## src/rtl/iso_path_mover_pkg.sv

```systemverilog
// iso_path_mover_pkg: shared encodings, segment field layout and sizing helpers
package iso_path_mover_pkg;
  typedef enum logic [1:0] {DIR_DL = 2'd0, DIR_DR = 2'd1, DIR_UL = 2'd2, DIR_UR = 2'd3} dir_t;
  typedef enum logic [2:0] {IDLE, CALC, CHECK, ERASE_REQ, ERASE_WAIT, UPDATE, DRAW_REQ, DRAW_WAIT} state_t;
  function automatic int clog2(input int v);
    int r = 1;
    for (int i = 1; i < 31; i++) if ((1 << i) < v) r = i + 1;
    return r;
  endfunction
  // Segment word is {valid, slope, C[X_W:0], x_min[X_W-1:0], x_max[X_W-1:0]}
  function automatic int seg_w(input int xw);
    return 3 * xw + 3;
  endfunction
  function automatic int seg_valid_bit(input int xw);
    return 3 * xw + 2;
  endfunction
  function automatic int seg_slope_bit(input int xw);
    return 3 * xw + 1;
  endfunction
endpackage

```

## src/rtl/iso_path_mover_if.sv

```systemverilog
// iso_path_mover_if: control, table-write and drawer handshake bundle for the path mover
interface iso_path_mover_if #(parameter int X_W = 9, parameter int Y_W = 8, parameter int SEG_AW = 3, parameter int SEG_W = 30);
  logic move;
  logic [1:0] dir;
  logic pos_load;
  logic [X_W-1:0] pos_x;
  logic [Y_W-1:0] pos_y;
  logic seg_we;
  logic [SEG_AW-1:0] seg_addr;
  logic [SEG_W-1:0] seg_data;
  logic done_bg;
  logic done_char;
  logic draw_bg;
  logic draw_char;
  logic [X_W-1:0] x;
  logic [Y_W-1:0] y;
  logic busy;
  logic blocked;
  modport master(output move, dir, pos_load, pos_x, pos_y, seg_we, seg_addr, seg_data, done_bg, done_char,
                 input draw_bg, draw_char, x, y, busy, blocked);
  modport slave(input move, dir, pos_load, pos_x, pos_y, seg_we, seg_addr, seg_data, done_bg, done_char,
                output draw_bg, draw_char, x, y, busy, blocked);
endinterface

```

## src/rtl/iso_path_mover_path_segment_check.sv

```systemverilog
// path_segment_check: programmable diagonal segment table with parallel match on a candidate position
module path_segment_check import iso_path_mover_pkg::*; #(
  parameter int X_W = 9,
  parameter int Y_W = 8,
  parameter int NUM_SEG = 8,
  parameter int SEG_AW = clog2(NUM_SEG),
  parameter int SEG_W = seg_w(X_W)
) (
  input  logic clock,
  input  logic resetn,
  input  logic seg_we,
  input  logic [SEG_AW-1:0] seg_addr,
  input  logic [SEG_W-1:0] seg_data,
  input  logic [X_W:0] nx,
  input  logic [Y_W:0] ny,
  output logic match
);
  logic [SEG_W-1:0] tbl [NUM_SEG];
  logic [NUM_SEG-1:0] hit;
  logic signed [X_W+1:0] sx, sy;
  always_ff @(posedge clock) begin
    if (!resetn) for (int i = 0; i < NUM_SEG; i++) tbl[i] <= '0;
    else if (seg_we) tbl[seg_addr] <= seg_data;
  end
  assign sx = signed'({1'b0, nx});
  assign sy = signed'((X_W+2)'(ny));
  for (genvar g = 0; g < NUM_SEG; g++) begin : g_seg
    logic signed [X_W:0] c_raw;
    logic signed [X_W+1:0] c;
    logic [X_W-1:0] lo, hi;
    assign c_raw = signed'(tbl[g][3*X_W -: X_W+1]);
    assign c = (X_W+2)'(c_raw);
    assign lo = tbl[g][2*X_W-1 -: X_W];
    assign hi = tbl[g][X_W-1:0];
    assign hit[g] = tbl[g][seg_valid_bit(X_W)] && ({1'b0, lo} <= nx) && (nx <= {1'b0, hi}) &&
                    (sy == (tbl[g][seg_slope_bit(X_W)] ? c + sx : c - sx));
  end
  assign match = |hit;
endmodule

```

## src/rtl/iso_path_mover.sv

```systemverilog
// iso_path_mover: tick-paced diagonal sprite mover with path-table validation and erase/draw handshake
module iso_path_mover import iso_path_mover_pkg::*; #(
  parameter int X_W = 9,
  parameter int Y_W = 8,
  parameter int SCREEN_W = 320,
  parameter int SCREEN_H = 240,
  parameter int STEP = 1,
  parameter int NUM_SEG = 8,
  parameter int TICK_DIV = 6250000,
  parameter int START_X = 1,
  parameter int START_Y = 16
) (
  input logic clock,
  input logic resetn,
  iso_path_mover_if.slave bus
);
  localparam int SEG_AW = clog2(NUM_SEG);
  localparam int SEG_W = seg_w(X_W);
  localparam int CNT_W = clog2(TICK_DIV);
  state_t state, state_n;
  dir_t dir_q;
  logic [CNT_W-1:0] cnt;
  logic [X_W-1:0] x_q;
  logic [Y_W-1:0] y_q;
  logic [X_W:0] nx;
  logic [Y_W:0] ny;
  logic tick, match, in_bounds, ok, start;
  assign tick = cnt == CNT_W'(TICK_DIV - 1);
  assign start = !bus.pos_load && bus.move && tick;
  // Extra-bit coordinates make underflow wrap far above the screen limit
  assign in_bounds = nx >= (X_W+1)'(1) && nx <= (X_W+1)'(SCREEN_W - 1) &&
                     ny >= (Y_W+1)'(1) && ny <= (Y_W+1)'(SCREEN_H - 1);
  assign ok = in_bounds && match;
  path_segment_check #(.X_W(X_W), .Y_W(Y_W), .NUM_SEG(NUM_SEG), .SEG_AW(SEG_AW), .SEG_W(SEG_W)) u_seg (
    .clock(clock), .resetn(resetn), .seg_we(bus.seg_we), .seg_addr(bus.seg_addr),
    .seg_data(bus.seg_data), .nx(nx), .ny(ny), .match(match)
  );
  always_ff @(posedge clock) begin
    if (!resetn) begin
      state <= IDLE;
      cnt <= '0;
      x_q <= X_W'(START_X);
      y_q <= Y_W'(START_Y);
      nx <= '0;
      ny <= '0;
      dir_q <= DIR_DL;
    end else begin
      state <= state_n;
      cnt <= tick ? '0 : cnt + 1'b1;
      if (state == IDLE && bus.pos_load) begin
        x_q <= bus.pos_x;
        y_q <= bus.pos_y;
      end
      if (state == IDLE && start) dir_q <= dir_t'(bus.dir);
      if (state == CALC) begin
        nx <= dir_q[0] ? {1'b0, x_q} - (X_W+1)'(STEP) : {1'b0, x_q} + (X_W+1)'(STEP);
        ny <= dir_q[1] ? {1'b0, y_q} - (Y_W+1)'(STEP) : {1'b0, y_q} + (Y_W+1)'(STEP);
      end
      if (state == UPDATE) begin
        x_q <= nx[X_W-1:0];
        y_q <= ny[Y_W-1:0];
      end
    end
  end
  always_comb begin
    state_n = state;
    bus.draw_bg = state == ERASE_REQ;
    bus.draw_char = state == DRAW_REQ;
    bus.busy = state != IDLE;
    bus.blocked = state == CHECK && !ok;
    case (state)
      IDLE:       state_n = start ? CALC : IDLE;
      CALC:       state_n = CHECK;
      CHECK:      state_n = ok ? ERASE_REQ : IDLE;
      ERASE_REQ:  state_n = ERASE_WAIT;
      ERASE_WAIT: state_n = bus.done_bg ? UPDATE : ERASE_WAIT;
      UPDATE:     state_n = DRAW_REQ;
      DRAW_REQ:   state_n = DRAW_WAIT;
      DRAW_WAIT:  state_n = bus.done_char ? IDLE : DRAW_WAIT;
      default:    state_n = IDLE;
    endcase
  end
  assign bus.x = x_q;
  assign bus.y = y_q;
endmodule

```

## src/flat_wrapper.sv

```systemverilog
// flat-port wrapper written by rule: the top's interface ports become plain ports
module iso_path_mover_flat import iso_path_mover_pkg::*;
#(
  parameter int X_W = 9,
  parameter int Y_W = 8,
  parameter int SCREEN_W = 320,
  parameter int SCREEN_H = 240,
  parameter int STEP = 1,
  parameter int NUM_SEG = 8,
  parameter int TICK_DIV = 6250000,
  parameter int START_X = 1,
  parameter int START_Y = 16
)
  (clock, resetn, bus_move, bus_dir, bus_pos_load, bus_pos_x, bus_pos_y, bus_seg_we, bus_seg_addr, bus_seg_data, bus_done_bg, bus_done_char, bus_draw_bg, bus_draw_char, bus_x, bus_y, bus_busy, bus_blocked);
  iso_path_mover_if #(.X_W(X_W), .Y_W(Y_W), .SEG_AW(3), .SEG_W(30)) bus_i ();
  input logic clock;
  input logic resetn;
  input wire logic [$bits(bus_i.move)-1:0] bus_move;
  input wire logic [$bits(bus_i.dir)-1:0] bus_dir;
  input wire logic [$bits(bus_i.pos_load)-1:0] bus_pos_load;
  input wire logic [$bits(bus_i.pos_x)-1:0] bus_pos_x;
  input wire logic [$bits(bus_i.pos_y)-1:0] bus_pos_y;
  input wire logic [$bits(bus_i.seg_we)-1:0] bus_seg_we;
  input wire logic [$bits(bus_i.seg_addr)-1:0] bus_seg_addr;
  input wire logic [$bits(bus_i.seg_data)-1:0] bus_seg_data;
  input wire logic [$bits(bus_i.done_bg)-1:0] bus_done_bg;
  input wire logic [$bits(bus_i.done_char)-1:0] bus_done_char;
  output wire logic [$bits(bus_i.draw_bg)-1:0] bus_draw_bg;
  output wire logic [$bits(bus_i.draw_char)-1:0] bus_draw_char;
  output wire logic [$bits(bus_i.x)-1:0] bus_x;
  output wire logic [$bits(bus_i.y)-1:0] bus_y;
  output wire logic [$bits(bus_i.busy)-1:0] bus_busy;
  output wire logic [$bits(bus_i.blocked)-1:0] bus_blocked;
  assign bus_i.move = bus_move;
  assign bus_i.dir = bus_dir;
  assign bus_i.pos_load = bus_pos_load;
  assign bus_i.pos_x = bus_pos_x;
  assign bus_i.pos_y = bus_pos_y;
  assign bus_i.seg_we = bus_seg_we;
  assign bus_i.seg_addr = bus_seg_addr;
  assign bus_i.seg_data = bus_seg_data;
  assign bus_i.done_bg = bus_done_bg;
  assign bus_i.done_char = bus_done_char;
  assign bus_draw_bg = bus_i.draw_bg;
  assign bus_draw_char = bus_i.draw_char;
  assign bus_x = bus_i.x;
  assign bus_y = bus_i.y;
  assign bus_busy = bus_i.busy;
  assign bus_blocked = bus_i.blocked;
  iso_path_mover #(.X_W(X_W), .Y_W(Y_W), .SCREEN_W(SCREEN_W), .SCREEN_H(SCREEN_H), .STEP(STEP), .NUM_SEG(NUM_SEG), .TICK_DIV(TICK_DIV), .START_X(START_X), .START_Y(START_Y)) u_core (.clock(clock), .resetn(resetn), .bus(bus_i));
endmodule
```

## config.mk

```make
export PLATFORM = asap7
export DESIGN_NAME = iso_path_mover_flat
export DESIGN_NICKNAME = d
export VERILOG_FILES = /design/src/rtl/iso_path_mover_pkg.sv /design/src/rtl/iso_path_mover_if.sv /design/src/rtl/iso_path_mover_path_segment_check.sv /design/src/rtl/iso_path_mover.sv /design/src/flat_wrapper.sv
export SDC_FILE = /design/constraint.sdc
export NUM_CORES = 1
export LEC_CHECK = 0
export BUFFER_PORTS_ARGS = -buffer_cell BUFx3_ASAP7_75t_R
export CORE_AREA = 2.5 2.5 26 26.2
export CORNER = TC
export DETAILED_ROUTE_END_ITERATION = 6
export DIE_AREA = 0 0 28.5 28.7
export PLACE_DENSITY = 0.86
export SYNTH_ARGS = -nofsm -noshare
export SYNTH_HDL_FRONTEND = slang
export SYNTH_SLANG_ARGS = --single-unit
```

## constraint.sdc

```tcl
# times in ps, capacitances in fF
create_clock -name clock -period 1466 [get_ports clock]
set_clock_uncertainty 15 [all_clocks]
set_input_delay 73.3 -clock clock [delete_from_list [all_inputs] [get_ports clock]]
set_output_delay 73.3 -clock clock [all_outputs]
set_load 1 [all_outputs]
```

* Word level (Yosys, flattened, before mapping)
Memory sizes are Yosys's and may differ from the RTL's. Index checks and enable logic that the tools add are counted. Widths: inputs -> output; s select.
Word-level totals: word-level logic and storage cells 133, register bits 64, input bits 59, memory bits (writable) 240, output and inout bits 21, memories 1
Memory list:
- u_core.u_seg.tbl | depth 8, bits a word 30, rd ports 8, clocked after Yosys merged registers in 0, wr ports 8, RTL line iso_path_mover_path_segment_check.sv:18 | logic [SEG_W-1:0] tbl [NUM_SEG];
Cells by class: reduce and logical (&&, ||, !) cells 41, bitwise operators 1, equality and inequality tests 16, add/subtract/negate cells 21, multiplexer cells 26, magnitude comparators 20
Operators by type and width (number):
- $add 10x11->11 | 8
- $eq 10x11->1 | 8
- $mux 11 | 8
- $sub 10x11->11 | 8
- $le 10x9->1 | 8
- $le 9x10->1 | 8
- $logic_and 1x1->1 | 33
- $mux 30 | 1
- $reduce_or 30->1 | 1
- $mux 9 | 3
- $pmux 3 s8 | 1
- $add 23x1->23 const B | 1
- $eq 23x23->1 const B | 1
- $mux 8 | 2
- $eq 3x3->1 const B | 4
- $add 9x1->10 const B | 1
- $ge 10x1->1 const B | 1
- $le 10x9->1 const B | 1
- $mux 10 | 1
- $sub 9x1->10 const B | 1
- $add 8x1->9 const B | 1
- $ge 9x1->1 const B | 1
- $le 9x8->1 const B | 1
- $sub 8x1->9 const B | 1
- other kinds (12) | 21

* Logic depth before layout (Yosys ltp)
Gate-level depths: netlist (run 1). An unclocked memory read counts as a cell.
depth in word-level cells 9, depth in mapped cells 20

* By module
A second synthesis (run 1) with hierarchy kept.
Unflattened totals: cells, all modules 2742, area total of the unflattened synthesis 332.920 sq um
Modules (own cells, without submodules):
- path_segment_check | area an instance 280.373 sq um, times used 1, cells each 2318
- iso_path_mover | area an instance 52.546 sq um, times used 1, cells each 424

* Least setup slack after synthesis (run 1)
OpenSTA, ideal clock, no wires.
path type reg2out, start reg u_core.nx[0], end out bus_blocked, arrival 674.1 ps, slack 703.6 ps, required time 1377.7 ps, path buffers 5, cell stages (with the launch flop) 21, cell sequence DFFHQNx1 BUFx4f BUFx2 BUFx2 BUFx3 BUFx2 OR2x2 FAx1 FAx1 AND4x1 OA33x2 MAJx2 MAJx2 MAJx2 MAJx2 MAJx2 XNOR2x2 OR5x1 OA21x2 AO21x1 AND4x1
Between the ends: longest elaborated chain between the ends 8, elaborated cells between the ends (all ways) 81, those cells by class 16 x add/sub; 18 x order compare; 8 x eq/ne; 8 x mux; 31 x reduce/logical
Ends and longest elaborated chain:
- start, declared | RTL line iso_path_mover.sv:25 | logic [X_W:0] nx;
- start signal, assigned | RTL line iso_path_mover.sv:56 | nx <= dir_q[0] ? {1'b0, x_q} - (X_W+1)'(STEP) : {1'b0, x_q} + (X_W+1)'(STEP);
- $sub 10x11->11, or another cell as far along | RTL line iso_path_mover_path_segment_check.sv:36 | (sy == (tbl[g][seg_slope_bit(X_W)] ? c + sx : c - sx));
- $mux 11 or $logic_and 1x1->1 (tied branches) | RTL line iso_path_mover_path_segment_check.sv:36, iso_path_mover_path_segment_check.sv:35
- $eq 10x11->1 or $logic_and 1x1->1 (tied branches) | RTL line iso_path_mover_path_segment_check.sv:36, iso_path_mover_path_segment_check.sv:35
- $logic_and 1x1->1 | RTL line iso_path_mover_path_segment_check.sv:35 | assign hit[g] = tbl[g][seg_valid_bit(X_W)] && ({1'b0, lo} <= nx) && (nx <= {1'b0, hi}) &&
- $reduce_or 8->1 | RTL line iso_path_mover_path_segment_check.sv:38 | assign match = |hit;
- $logic_and 1x1->1 * | RTL line iso_path_mover.sv:33 | assign ok = in_bounds && match;
- $logic_not 1->1 * | RTL line iso_path_mover.sv:70 | bus.blocked = state == CHECK && !ok;
- $logic_and 1x1->1 * | RTL line iso_path_mover.sv:70
- end, declared | RTL line flat_wrapper.sv:33 | output wire logic [$bits(bus_i.blocked)-1:0] bus_blocked;
Mark *: on every way between the ends. The rest lies on a longest branch, timed or not.

* Worst setup path after layout (run 1)
start reg u_core.nx[1], end out bus_blocked
Same word-level chain as after synthesis.

==> results of run 1 <==
## path summary, 6_finish.rpt
check / endpoint / slack [ps] / cells past startpoint
worst max-delay path: bus_blocked / 435 / 18
worst min-delay path: u_core.u_seg.tbl[1][22]$_SDFFCE_PN0P_ / 4 / 2
worst max register to register: u_core.state[1]$_SDFF_PN0_ / 597 / 17
worst min register to register: u_core.cnt[3]$_SDFF_PP0_ / 52 / 2
## per-layer routing
metal  GRT usage  vias to the layer above
M3        0.2722                     2377
M5       0.02612                       10
M6             0                        0
M2        0.2636                    14890
M1             -                    10010
M7             0                        -
M4       0.01986                      266
## cells by family after synthesis
logic type,Yosys count,synth area share
xor+xnor,366,0.1657
simple gates,878,0.2283
fa+ha+maj,66,0.02668
compound gates,785,0.2441
buf+inv,526,0.08527
flops,304,0.2500
## critical path, cell delays in order, from the launching register on
cell                  delay, ps
DFFHQNx2_ASAP7_75t_R         87
BUFx3_ASAP7_75t_R            64
INVx1_ASAP7_75t_R           127
XNOR2x2_ASAP7_75t_R          62
FAx1_ASAP7_75t_R             43
FAx1_ASAP7_75t_R             60
AND4x1_ASAP7_75t_R           34
OA33x2_ASAP7_75t_R           38
MAJx2_ASAP7_75t_R            32
MAJx2_ASAP7_75t_R            30
MAJx2_ASAP7_75t_R            31
MAJx2_ASAP7_75t_R            29
MAJx2_ASAP7_75t_R            28
XNOR2x2_ASAP7_75t_R          27
OR5x1_ASAP7_75t_R            41
OA21x2_ASAP7_75t_R           22
AO21x1_ASAP7_75t_R           21
AND4x1_ASAP7_75t_R           18
BUFx3_ASAP7_75t_R            19
## state kept, by name, summed over array words and instances, names as in the netlist
| register | cells |
|---|---|
| u_core.nx | 10 |
| u_core.cnt | 23 |
| u_core.ny | 9 |
| u_core.u_seg.tbl | 240 |
| u_core.state | 3 |
| u_core.bus.y | 8 |
| u_core.bus.x | 9 |
| u_core.dir_q | 2 |
## cell usage in the layout, fill, tap and decap left out, types with 6 or more instances in the layout
| cell type | instances |
|---|---|
| NAND2x1_ASAP7_75t_R | 147 |
| AOI22x1_ASAP7_75t_R | 21 |
| BUFx16f_ASAP7_75t_R | 16 |
| OA31x2_ASAP7_75t_R | 9 |
| INVx1_ASAP7_75t_R | 297 |
| OA21x2_ASAP7_75t_R | 73 |
| AND2x2_ASAP7_75t_R | 81 |
| OA22x2_ASAP7_75t_R | 6 |
| OR4x1_ASAP7_75t_R | 36 |
| OR5x1_ASAP7_75t_R | 14 |
| OAI21x1_ASAP7_75t_R | 39 |
| BUFx3_ASAP7_75t_R | 95 |
| FAx1_ASAP7_75t_R | 11 |
| AO221x1_ASAP7_75t_R | 32 |
| OA211x2_ASAP7_75t_R | 122 |
| DFFHQNx2_ASAP7_75t_R | 9 |
| BUFx2_ASAP7_75t_R | 33 |
| AOI221x1_ASAP7_75t_R | 7 |
| OA222x2_ASAP7_75t_R | 6 |
| AOI211x1_ASAP7_75t_R | 24 |
| OR2x2_ASAP7_75t_R | 50 |
| AND4x1_ASAP7_75t_R | 55 |
| AND3x1_ASAP7_75t_R | 321 |
| MAJx2_ASAP7_75t_R | 55 |
| AND5x1_ASAP7_75t_R | 25 |
| AO21x1_ASAP7_75t_R | 364 |
| DFFHQNx1_ASAP7_75t_R | 295 |
| XOR2x2_ASAP7_75t_R | 58 |
| NOR3x1_ASAP7_75t_R | 9 |
| NOR2x1_ASAP7_75t_R | 44 |
| NAND3x1_ASAP7_75t_R | 10 |
| AO32x1_ASAP7_75t_R | 14 |
| XNOR2x2_ASAP7_75t_R | 304 |
| OR3x1_ASAP7_75t_R | 82 |
| AO22x1_ASAP7_75t_R | 22 |
| AOI21x1_ASAP7_75t_R | 25 |
## power by group
part | switching, mW | internal, mW
clock | 0.0932 | 0.101
sequential | 0.00667 | 0.253
combinational | 0.0299 | 0.0305
## per-stage QoR
stage / area [µm²] / total power, mW
after detailed placement: 351.3 / 0.3259
after floorplan: 354.6 / 0.3127
final: 362.3 / 0.5153
after CTS: 361.4 / 0.5132
after global placement: 351.3 / 0.3250
after global routing: 362.3 / 0.5232
## cell type report
cell class,count,share of cell area
Multi-Input combinational cell,2095,0.6506
Clock inverter,5,0.002575
Inverter,298,0.03601
Clock buffer,27,0.01932
Tap cell,174,0.01400
Timing Repair Buffer,130,0.03247
Sequential cell,304,0.2450
==> results.txt, run 1 <==
The run finished with clean final reports. The commonest register cell after synthesis is DFFHQNx1_ASAP7_75t_R. The number of placement rows is 87. The average cell area after synthesis is ~0.12 µm². In this run the number of H-tree levels came out at 1.

TritonCTS built the clock tree. The die width came out at 28.50 µm. The synthesis warning total is 1. Summed over all failing endpoints, the final setup total negative slack is 0 ps. CTS placed an instance of BUFx8_ASAP7_75t_R at the clock tree root. After global routing the overflow that remains totals 0.

The count of TritonRoute iterations in the first routing pass came out at 7. The routed length on M4 came out at roughly 1100 µm. The post-synthesis to final-layout area growth came out at 2.175%.

The worst-case IR drop observed on VDD is 0.8218 mV. Detailed routing placed a total of 4528 µm of wire on M3. Across every metal layer, demand over resource in global routing totals 0.1215. The placeable core region is around 550 µm². The least setup slack across all paths after layout is around 430 ps.

The number of setup buffers added after CTS is 0. The source of the worst hold timing path is bus_seg_data[22]. The total die area came out at 818.0 µm².

In this run the worst path has a maximum fanout of 48. The first global-routing pass estimated 13,150 µm of wire. The highest metal layer carrying signal wires in the routed design is M6. The number of nets in the synthesized netlist is 2,995. The remaining antenna violation count came out at 0. Ranked by instance count, the synthesized netlist is headed by 364 x AO21x1_ASAP7_75t_R, 321 x AND3x1_ASAP7_75t_R, 304 x DFFHQNx1_ASAP7_75t_R, 304 x XNOR2x2_ASAP7_75t_R, 298 x INVx1_ASAP7_75t_R. The share of synthesized area in the top cell type comes to 0.2500. The fraction of the cycle the final worst path needs is 0.7033.

For this configuration, the core starts out at a cell density of 0.6442. The pre-CTS worst setup slack came out at between 500 and 600 ps. The sequential cells in the finished layout cover a total of 88.78 µm². The number of hold violations in the final report came out at 0. The total detailed-routing wirelength is 8731 µm. The number of register bits inferred by synthesis came out at 304. The share of final-layout standard cells stronger than drive strength 1 is 0.3347. The worst-margin pin slew came out at 267.4 ps. The utilization of the core after routing came out at 0.6582. The number of buffers added to fix hold violations after cts came out at 30. The number of gates resized after CTS was 0. The final layout contains 2,918 nets. The minimum clock period after layout is 1031 ps. The via count came out at 27,560. The sequential area share after synthesis came out at 0.2500.

The classification of the worst-slack hold path is in2reg. The worst setup path is of the reg2out kind. The worst-case clock buffer depth is 3. The tree built by TritonCTS fans out to 304 sinks. Ranked by total cell area, the synthesized netlist is headed by DFFHQNx1_ASAP7_75t_R 25%, XNOR2x2_ASAP7_75t_R 14%, AO21x1_ASAP7_75t_R 9.0%. The overall die height came out at 28.70 µm.

By instance count, the leading cell after synthesis is AO21x1_ASAP7_75t_R. The fill cell instance count of the final layout is 2,659. The power per cell area came out at between 1000 and 1500 nW/µm².

The filler-free cell count of the finished design came out at 3,033. STA puts the critical path data arrival time at 943 ps. The footprint of the multi-input gates came out at 235.7 µm². The mapped netlist covers 354.6 µm². The timing-limited maximum frequency came out at 969.9 MHz. The via count of the first global-routing pass came out at 24,570. The detailed router finished its first iteration with just over 900 violations.

The required time of the critical path came out at 1378 ps. The length of routed wiring on M2 came out at around 2700 µm. TritonCTS created 19 clock buffers. The congestion estimate from routability-driven global placement came to 0.5948. The relative slew slack is 0.1645. Setup repair after global routing left no endpoint under its margin. Counting flops with an async set or reset pin after synthesis yields a share of 0. The smallest hold slack came out at 3.777 ps.

The via density per instance is 9.086. The synthesized instance count is 2,925. The critical path capture point type is an output port. The max-slew violation count came out at 0. The largest net degree at the start of global routing is 251. The largest total area in the synthesized netlist belongs to DFFHQNx1_ASAP7_75t_R. Once placement completed, the tool counted placed cells totaling 2,968. In this run, distinct cell masters in the synthesized netlist total 48. The max capacitance violation total is 0. The mean routed wirelength per cell came out at 2.879 µm. In this run the worst setup path begins at u_core.nx[1]$_SDFFE_PN0P_. The number of remaining DRC errors is 0. The leakage power summed over all cells is 395.3 nW. STA classifies the critical path startpoint as a flop. The boundary pin count came out at 80. For the worst-skew pair, the clock arrives at the later sink with an insertion delay of 95 ps.

The beginning of the worst register-to-register path is u_core.nx[1]$_SDFFE_PN0P_. The final antenna diode count came out at 0. The number of failing setup endpoints in the final timing report came out at 0. The clock-pin slew reported for the worst setup and hold paths after clock tree synthesis came out at 18 ps. The HPWL after detailed placement came out at about 6000 µm. Buffers placed on the I/O ports in this run total 79.
Power figures use the tool's default switching activity.
==> inputs of run 2 (changes only) <==
--- a/config.mk
+++ b/config.mk
@@ -5,12 +5,13 @@
 export SDC_FILE = /design/constraint.sdc
 export NUM_CORES = 1
 export LEC_CHECK = 0
+export ABC_AREA = 1
 export BUFFER_PORTS_ARGS = -buffer_cell BUFx3_ASAP7_75t_R
-export CORE_AREA = 2.5 2.5 26 26.2
+export CORE_AREA = 2.5 2.5 26.2 26.4
 export CORNER = TC
 export DETAILED_ROUTE_END_ITERATION = 6
-export DIE_AREA = 0 0 28.5 28.7
-export PLACE_DENSITY = 0.86
+export DIE_AREA = 0 0 28.7 28.9
+export PLACE_DENSITY = 0.85
 export SYNTH_ARGS = -nofsm -noshare
 export SYNTH_HDL_FRONTEND = slang
 export SYNTH_SLANG_ARGS = --single-unit
==> constraint.sdc (replaced) <==
# times in ps, capacitances in fF
create_clock -name clock -period 960 [get_ports clock]
set_clock_uncertainty 15 [all_clocks]
set_input_delay 48 -clock clock [delete_from_list [all_inputs] [get_ports clock]]
set_output_delay 48 -clock clock [all_outputs]
set_load 1 [all_outputs]
==> run 2 against run 1 <==
Global-route usage increased by 0.22 points. Synthesized area is 0.28% higher. Worst setup slack worse by 300 ps. Critical path type unchanged. Critical endpoint unchanged.
==> results.txt, run 2 <==
The run finished with clean final reports. Compared with the post-synthesis result, the final layout area differs by 5.117%. The via count of the first global-routing pass is 25,500 (+3.8%). The number of clock sinks seen by CTS was 304 (unchanged). The maximum fanout encountered on the critical timing path is 26 (-46%). The total die area came out at 829.4 µm² (+1.4%). The global-route congestion overflow total is 0 (unchanged). The library cell used most frequently in the layout, excluding fill and tap cells, is INVx1_ASAP7_75t_R. The area used by sequential logic in the layout is 88.70 µm² (about the same). The overall track demand over capacity in global routing came out at 0.1237 (+0.002218).

The required time of the critical path came out at 897 ps (-481 ps). The initial standard-cell utilization of the core came out at 0.6401 (-0.004098). The die width was 28.70 µm (+0.70%). INVx1_ASAP7_75t_R is the most common cell in the netlist. The via count came out at 27,920 (+1.3%).

The initial DRC count came out at 655 (-29%). The number of hold violations in the final report came out at 0 (unchanged). The relative slew slack is 0.06165 (-0.1028). After synthesis, the most frequently instantiated cells are 536 x INVx1_ASAP7_75t_R, 307 x NOR2x1_ASAP7_75t_R, 304 x DFFHQNx1_ASAP7_75t_R. The largest net degree at the start of global routing came out at 125 (-50%).

The worst IR drop on VDD came out at 1.434 mV (+74%). The number of remaining DRC errors is 0 (unchanged). The worst-case clock buffer depth is 3 (unchanged). The root buffer cell is BUFx8_ASAP7_75t_R. The post-synthesis cell type with the largest combined area is DFFHQNx1_ASAP7_75t_R.

The clock-pin slew reported for the worst setup and hold paths after clock tree synthesis was 16 ps (about the same). The share of final-layout standard cells stronger than drive strength 1 came out at 0.2224 (-0.1124). The HPWL after detailed placement came out at 6252 µm (+6.8%). The count of TritonRoute iterations in the first routing pass is 4 (-3). The boundary pin count came out at 80 (unchanged). The number of register bits inferred by synthesis is 304 (unchanged). The worst setup path is captured at an output port. The minimum clock period after layout came out at 824.1 ps. The average cell area after synthesis came to 0.1161 µm² (-4.2%). The library cells used most frequently in the layout, excluding fill and tap cells, are 535 x INVx1_ASAP7_75t_R, 307 x NOR2x1_ASAP7_75t_R, 300 x DFFHQNx1_ASAP7_75t_R. The max capacitance violation total came to 0 (unchanged).

The share of flip-flops with an asynchronous set or reset after synthesis came to 0 (unchanged). The fraction of post-synthesis cell area in the top cell type by area is 0.2493 (-0.0006969). The number of placement rows is 87 (unchanged).

The maximum level of the CTS H-tree came to 1 (unchanged). The placeable core region came out at 555.6 µm² (+0.92%). The critical path class is reg2out. The final-stage net count came out at 3,207 (+9.9%). Yosys attributes the largest share of cell area to DFFHQNx1_ASAP7_75t_R 25%, AO32x1_ASAP7_75t_R 7.9%, NOR2x1_ASAP7_75t_R 7.6%. The placer's final routability congestion estimate is 0.6152 (+3.4%). The number of port buffers came out at 79 (unchanged). The footprint of the multi-input gates is 230.5 µm² (-2.2%).

The sequential area share after synthesis came out at 0.2493 (-0.0006969). The worst-margin pin slew is 300.3 ps (+32.90 ps). The mean routed wirelength per cell came out at 2.652 µm (-7.9%). The leakage power summed over all cells came to 377.8 nW (-4.4%). The number of nets in the synthesized netlist is 3,133 (+4.6%). Setup repair after global routing left no endpoint under its margin. The cell area after technology mapping came out at 355.6 µm² (+0.28%). The timing-limited maximum frequency is approximately 1200 MHz. The number of buffers created by CTS came to 19 (unchanged).

The fill cell instance count of the final layout is 2,679 (+0.75%). STA classifies the critical path startpoint as a flop. The number of flip-flops under the largest register name came out at 240 (unchanged). The overall die height came out at 28.90 µm (+0.70%). The final antenna diode count came out at 0 (unchanged). The number of setup buffers added after CTS was 0 (unchanged). The remaining antenna violation count came out at 0 (unchanged). The TritonCTS clock tree is built. The classification of the worst-slack hold path is in2reg. The total detailed-routing wirelength came out at 8811 µm (+0.92%). The via density per instance is 8.405 (-7.5%). The utilization of the core after routing is 0.6728 (+0.01464). The synthesized instance count came out at 3,063 (+4.7%). The largest registers in the layout are u_core.u_seg.tbl (240), u_core.cnt (23), u_core.nx (10). The first-pass GRT wire length came to 13,390 µm (+1.8%). Counting flops per register, the top entry is u_core.u_seg.tbl. The power per cell area was 2155 nW/µm² (+52%). The number of failing setup endpoints in the final timing report is 0 (unchanged). The clock latency of the later-clocked register in the worst-skew pair is 93 ps (-2 ps). The accumulated negative setup slack is 0 ps (unchanged). The number of unique standard cell types used by synthesis came out at 41 (-15%). The max-slew violation count came out at 0 (unchanged).

The synthesis warning total is 1 (unchanged). The fraction of the cycle the final worst path needs came out at 0.8584. For this run, the leading register cell type out of synthesis is DFFHQNx1_ASAP7_75t_R.

The critical path arrival came out at 761 ps (-182 ps).
[run 2: cell families (layout without fill, tap and decap cells)]
family,count (synthesis),after routing,share of synthesized area
AND/OR/NAND/NOR,903,903,0.2487
flip-flops,304,304,0.2493
buffers and inverters,713,798,0.1026
AO/OA/AOI/OAI,902,902,0.2910
XOR/XNOR,208,208,0.09405
adder cells (fa/ha/maj),33,33,0.01443
[run 2: routing by layer]
layer | vias up | share of wire | global-route usage | wire [µm]
M3 | 2299 | 0.53 | 0.2853 | 4695
M5 | 0 | 0.032 | 0.02445 | 284
M2 | 14950 | 0.29 | 0.2576 | 2576
M1 | 10410 | - | - | -
M4 | 266 | 0.14 | 0.02457 | 1254
M7 | - | 0 | 0 | 0
M6 | 0 | 0 | 0 | 0
[run 2: timing repair]
item | in CTS | in global routing
endpoints found under the hold margin | 261 | 0
hold buffers | 113 | 0
resized for setup | 0 | 0
[run 2: report_power, final]
| part | switching [mW] | total, mW | leakage [nW] | internal [mW] |
|---|---|---|---|---|
| Clock | 0.143 | 0.290 | 10.9 | 0.147 |
| Combinational | 0.0676 | 0.122 | 300 | 0.0543 |
| Sequential | 0.00691 | 0.393 | 67.1 | 0.386 |
| Total | 0.217 | 0.805 | 378 | 0.588 |
[run 2: final timing paths]
| kind | slack (ps) | from | depth (start not counted) | to |
|---|---|---|---|---|
| worst min-delay path | 4 | resetn | 3 | u_core.state[1]$_SDFF_PN0_ |
| worst min register to register | 37 | u_core.cnt[19]$_SDFF_PP0_ | 1 | u_core.cnt[19]$_SDFF_PP0_ |
| worst max-delay path | 136 | u_core.nx[2]$_SDFFE_PN0P_ | 18 | bus_blocked |
| worst max register to register | 253 | u_core.nx[2]$_SDFFE_PN0P_ | 18 | u_core.state[0]$_SDFF_PN0_ |
[run 2: cell type report]
class,instances,area share
clock buffer,26,0.01779
clock inverter,6,0.002028
multi-input combinational,2046,0.6166
sequential,304,0.2373
timing repair buffer,227,0.04950
tap,174,0.01357
inverter,539,0.06323
[run 2: critical path: stages (launching register included)]
cell                  delay, ps
DFFHQNx1_ASAP7_75t_R        123
INVx2_ASAP7_75t_R           110
OAI21x1_ASAP7_75t_R          47
NAND2x1_ASAP7_75t_R          50
AOI21x1_ASAP7_75t_R          39
NOR2x1_ASAP7_75t_R           16
INVx1_ASAP7_75t_R            14
OAI21x1_ASAP7_75t_R          17
OAI21x1_ASAP7_75t_R          33
AOI21x1_ASAP7_75t_R          19
XOR2x2_ASAP7_75t_R           37
OAI21x1_ASAP7_75t_R          12
NOR2x1_ASAP7_75t_R           14
NAND3x1_ASAP7_75t_R          11
NAND2x1_ASAP7_75t_R          19
NOR2x1_ASAP7_75t_R           15
AOI21x1_ASAP7_75t_R          31
NOR2x1_ASAP7_75t_R           18
BUFx3_ASAP7_75t_R            21
[run 2: through the flow]
| step | instances | total power, mW | setup slack [ps] | hold slack (ps) | instance area, µm² |
|---|---|---|---|---|---|
| floorplan | 3063 | 0.4972 | 362.2 | 36.38 | 355.6 |
| global placement | 3175 | 0.5160 | 251.6 | 37.75 | 357.8 |
| detailed placement | 3175 | 0.5180 | 245.6 | 38.11 | 357.8 |
| CTS | 3320 | 0.8011 | 148.4 | 0.5287 | 373.5 |
| global route | 3322 | 0.8178 | 114.9 | 1.411 | 373.8 |
| finish | 3322 | 0.8054 | 135.9 | 4.055 | 373.8 |
==> inputs of run 3 (changes only) <==
--- a/config.mk
+++ b/config.mk
@@ -7,11 +7,11 @@
 export LEC_CHECK = 0
 export ABC_AREA = 1
 export BUFFER_PORTS_ARGS = -buffer_cell BUFx3_ASAP7_75t_R
-export CORE_AREA = 2.5 2.5 26.2 26.4
+export CORE_AREA = 2.5 2.5 40.4 40.6
 export CORNER = TC
 export DETAILED_ROUTE_END_ITERATION = 6
-export DIE_AREA = 0 0 28.7 28.9
-export PLACE_DENSITY = 0.85
+export DIE_AREA = 0 0 42.9 43.1
+export PLACE_DENSITY = 0.43
 export SYNTH_ARGS = -nofsm -noshare
 export SYNTH_HDL_FRONTEND = slang
 export SYNTH_SLANG_ARGS = --single-unit
==> run 3 against run 2 <==
Critical path depth is 2 higher. Non-clock buffer count is 40 higher. Utilization is 40 points lower. Critical path type unchanged. Clock power is 18% higher.
==> results.txt, run 3 (synthesis results as in run 2) <==
The maximum fanout encountered on the critical timing path came out at 26 (unchanged). The number of flip-flops under the largest register name is 240 (unchanged). The mean routed wirelength per cell is 3.126 µm (+18%). In this run the clock root is driven by a BUFx8_ASAP7_75t_R.

The max capacitance violation total came out at 0 (unchanged). The critical path arrival came out at 725 ps (-36 ps). The worst setup slack for register-to-register paths was 297 ps (+44 ps). The power per cell area came out at 2250 nW/µm² (+4.4%). Setup repair after global routing left no endpoint under its margin. The maximum level of the CTS H-tree was 1 (unchanged). The clock latency of the later-clocked register in the worst-skew pair is 100 ps (+7 ps). The length of routed wiring on M2 is 4951 µm (+92%).

The required time of the critical path is 897 ps (about the same). The relative slew slack came out at 0.2360 (+0.1743). u_core.u_seg.tbl holds more flip-flops than any other register. The number of clock sinks seen by CTS is 304 (unchanged). The worst-margin pin slew came to 244.5 ps (-55.79 ps). The largest net degree at the start of global routing was 78 (-38%). The clock-pin slew reported for the worst setup and hold paths after clock tree synthesis is 17 ps (about the same).

The fraction of the cycle the final worst path needs is 0.8212 (-0.03720). The post-synthesis to final-layout area growth is 8.061%. The wire length on M3 came to 5402 µm (+15%). The leakage power summed over all cells is 385.7 nW (+2.1%). The number of remaining DRC errors is 0 (unchanged). The run finished with clean final reports. The timing-limited maximum frequency came out at 1268 MHz (+4.5%). The element type at the critical path start is a flop.

The path with the worst hold slack has its endpoint at u_core.u_seg.tbl[1][15]$_SDFFCE_PN0P_. The top routing layer in use is M5. The boundary pin count came out at 80 (unchanged). The via count of the first global-routing pass was 24,050 (-5.7%). In this run the most critical hold path is launched from bus_seg_data[15]. The remaining antenna violation count is 0 (unchanged).

The accumulated negative setup slack is 0 ps (unchanged). In the layout the commonest cells are 533 x INVx1_ASAP7_75t_R, 307 x NOR2x1_ASAP7_75t_R, 299 x DFFHQNx1_ASAP7_75t_R. The cell depth of the worst min-delay path is 4 (+1). The share of final-layout standard cells stronger than drive strength 1 is 0.2345 (+0.01214).

The total detailed-routing wirelength came out at 11,080 µm (+26%). The initial DRC count came to 453 (-31%). The max-slew violation count came to 0 (unchanged). The HPWL after detailed placement is 7916 µm (+27%). The tightest min-delay check is of the in2reg type. The count of TritonRoute iterations in the first routing pass came out at 4 (unchanged). The number of hold violations in the final report came out at 0 (unchanged).

The smallest hold slack came out at 6.146 ps (+2.091 ps). The total die area came out at 1849 µm² (+120%). The die width came out at 42.90 µm (+49%). The largest registers in the layout are u_core.u_seg.tbl (240), u_core.cnt (23), u_core.nx (10). The number of setup buffers added after CTS came out at 0 (unchanged). The via count came out at 27,860 (-0.22%). The first-pass GRT wire length came out at 15,710 µm (+17%). The number of port buffers is 79 (unchanged).

The overall track demand over capacity in global routing is 0.06931 (-0.05440). The worst-case clock buffer depth is 3 (unchanged). The minimum clock period after layout came to 788.4 ps (-35.71 ps). The number of failing setup endpoints in the final timing report is 0 (unchanged).

The placeable core region came out at 1431 µm² (+160%). The placer's final routability congestion estimate was 0.5738 (-6.7%). TritonCTS built the clock tree.

The fill cell instance count of the final layout is 6,586 (+150%). The global-route congestion overflow total is 0 (unchanged). The worst IR drop on VDD is 1.567 mV (+9.3%).

The number of cell instances on the worst register-to-register path came out at 20 (+2). The routed length on M4 is 548 µm (-56%). The startpoint identified for the worst register-to-register timing path is u_core.nx[4]$_SDFFE_PN0P_. The overall die height came out at 43.10 µm (+49%). The critical path class is reg2out. The final-stage net count came out at 3,249 (+1.3%).

The commonest non-fill, non-tap cell in the layout is INVx1_ASAP7_75t_R. The number of buffers created by CTS came to 21 (+2). The critical path capture point type is an output port.

The worst register-to-register path ends at u_core.state[0]$_SDFF_PN0_. The via density per instance came out at 7.858 (-6.5%). The initial standard-cell utilization of the core came out at 0.2485 (-0.3915). The number of placement rows is 140 (+61%). The final antenna diode count was 0 (unchanged).
-- run 3: worst max-delay path, cell delays in order (launching register included) --
cell and delay [ps]:
DFFHQNx1_ASAP7_75t_R 49, BUFx3_ASAP7_75t_R 47, NAND2x2_ASAP7_75t_R 44, NOR3x2_ASAP7_75t_R 61, AOI21x1_ASAP7_75t_R 56, INVx1_ASAP7_75t_R 42
AOI21x1_ASAP7_75t_R 26, OAI21x1_ASAP7_75t_R 20, NAND2x1_ASAP7_75t_R 28, NOR2x1_ASAP7_75t_R 28, NAND2x1_ASAP7_75t_R 23, NOR2x1_ASAP7_75t_R 15
NOR3x1_ASAP7_75t_R 15, NOR2x1_ASAP7_75t_R 14, NOR2x1_ASAP7_75t_R 14, NAND3x1_ASAP7_75t_R 12, NAND2x1_ASAP7_75t_R 14, NOR2x1_ASAP7_75t_R 17
AOI21x1_ASAP7_75t_R 28, NOR2x1_ASAP7_75t_R 17, BUFx3_ASAP7_75t_R 22
-- run 3: timing repair --
action,CTS,global route
gates resized for setup,0,0
hold buffers,142,0
endpoints found under the setup margin,0,0
endpoints found under the hold margin,262,0
-- run 3: layout make-up --
class	instances	area (µm²)	area share
Multi-Input combinational cell	2046	230.5	0.5998
Sequential cell	304	88.72	0.2309
Inverter	539	23.66	0.06158
Timing Repair Buffer	267	22.22	0.05782
Tap cell	351	10.24	0.02664
Clock buffer	31	8.238	0.02144
Clock inverter	7	0.7144	0.001859
-- run 3: worst max-delay path by stage --
stage	startpoint	to	slack [ps]	cells after the start
final	u_core.nx[4]$_SDFFE_PN0P_	bus_blocked	172	20
after global routing	u_core.nx[4]$_SDFFE_PN0P_	bus_blocked	131	19
after CTS	u_core.nx[7]$_SDFFE_PN0P_	bus_blocked	157	17
after detailed placement	u_core.nx[7]$_SDFFE_PN0P_	bus_blocked	271	17
after global placement	u_core.nx[7]$_SDFFE_PN0P_	bus_blocked	271	17
after floorplan	u_core.nx[1]$_SDFFE_PN0P_	bus_blocked	362	22
-- run 3: stage by stage --
stage	area, µm²	std cells	setup slack (ps)	power, mW	util
2_1_floorplan	355.6	3063	362.2	0.4972	-
5_1_grt	384.3	3545	131.2	0.8897	0.2686
4_1_cts	384.3	3545	156.6	0.8735	0.2686
6_report	384.3	3545	171.6	0.8647	0.2686
3_5_place_dp	365.0	3365	271.0	0.5261	0.2551
3_3_place_gp	363.5	3357	270.6	0.5242	0.2540
-- run 3: where the power goes --
| part | internal, mW | switching, mW | leakage, nW | total, mW |
|---|---|---|---|---|
| sequential | 0.387 | 0.00701 | 67.2 | 0.394 |
| clock | 0.184 | 0.157 | 13.7 | 0.341 |
| combinational | 0.0574 | 0.0719 | 305 | 0.130 |
| total | 0.628 | 0.236 | 386 | 0.865 |
-- run 3: metal layers --
metal  vias to the layer above  GRT usage
M7                           -          0
M6                           0          0
M5                           0   0.008696
M4                         128   0.008226
M3                        1089     0.1430
M2                       16140     0.1735
M1                       10500          -
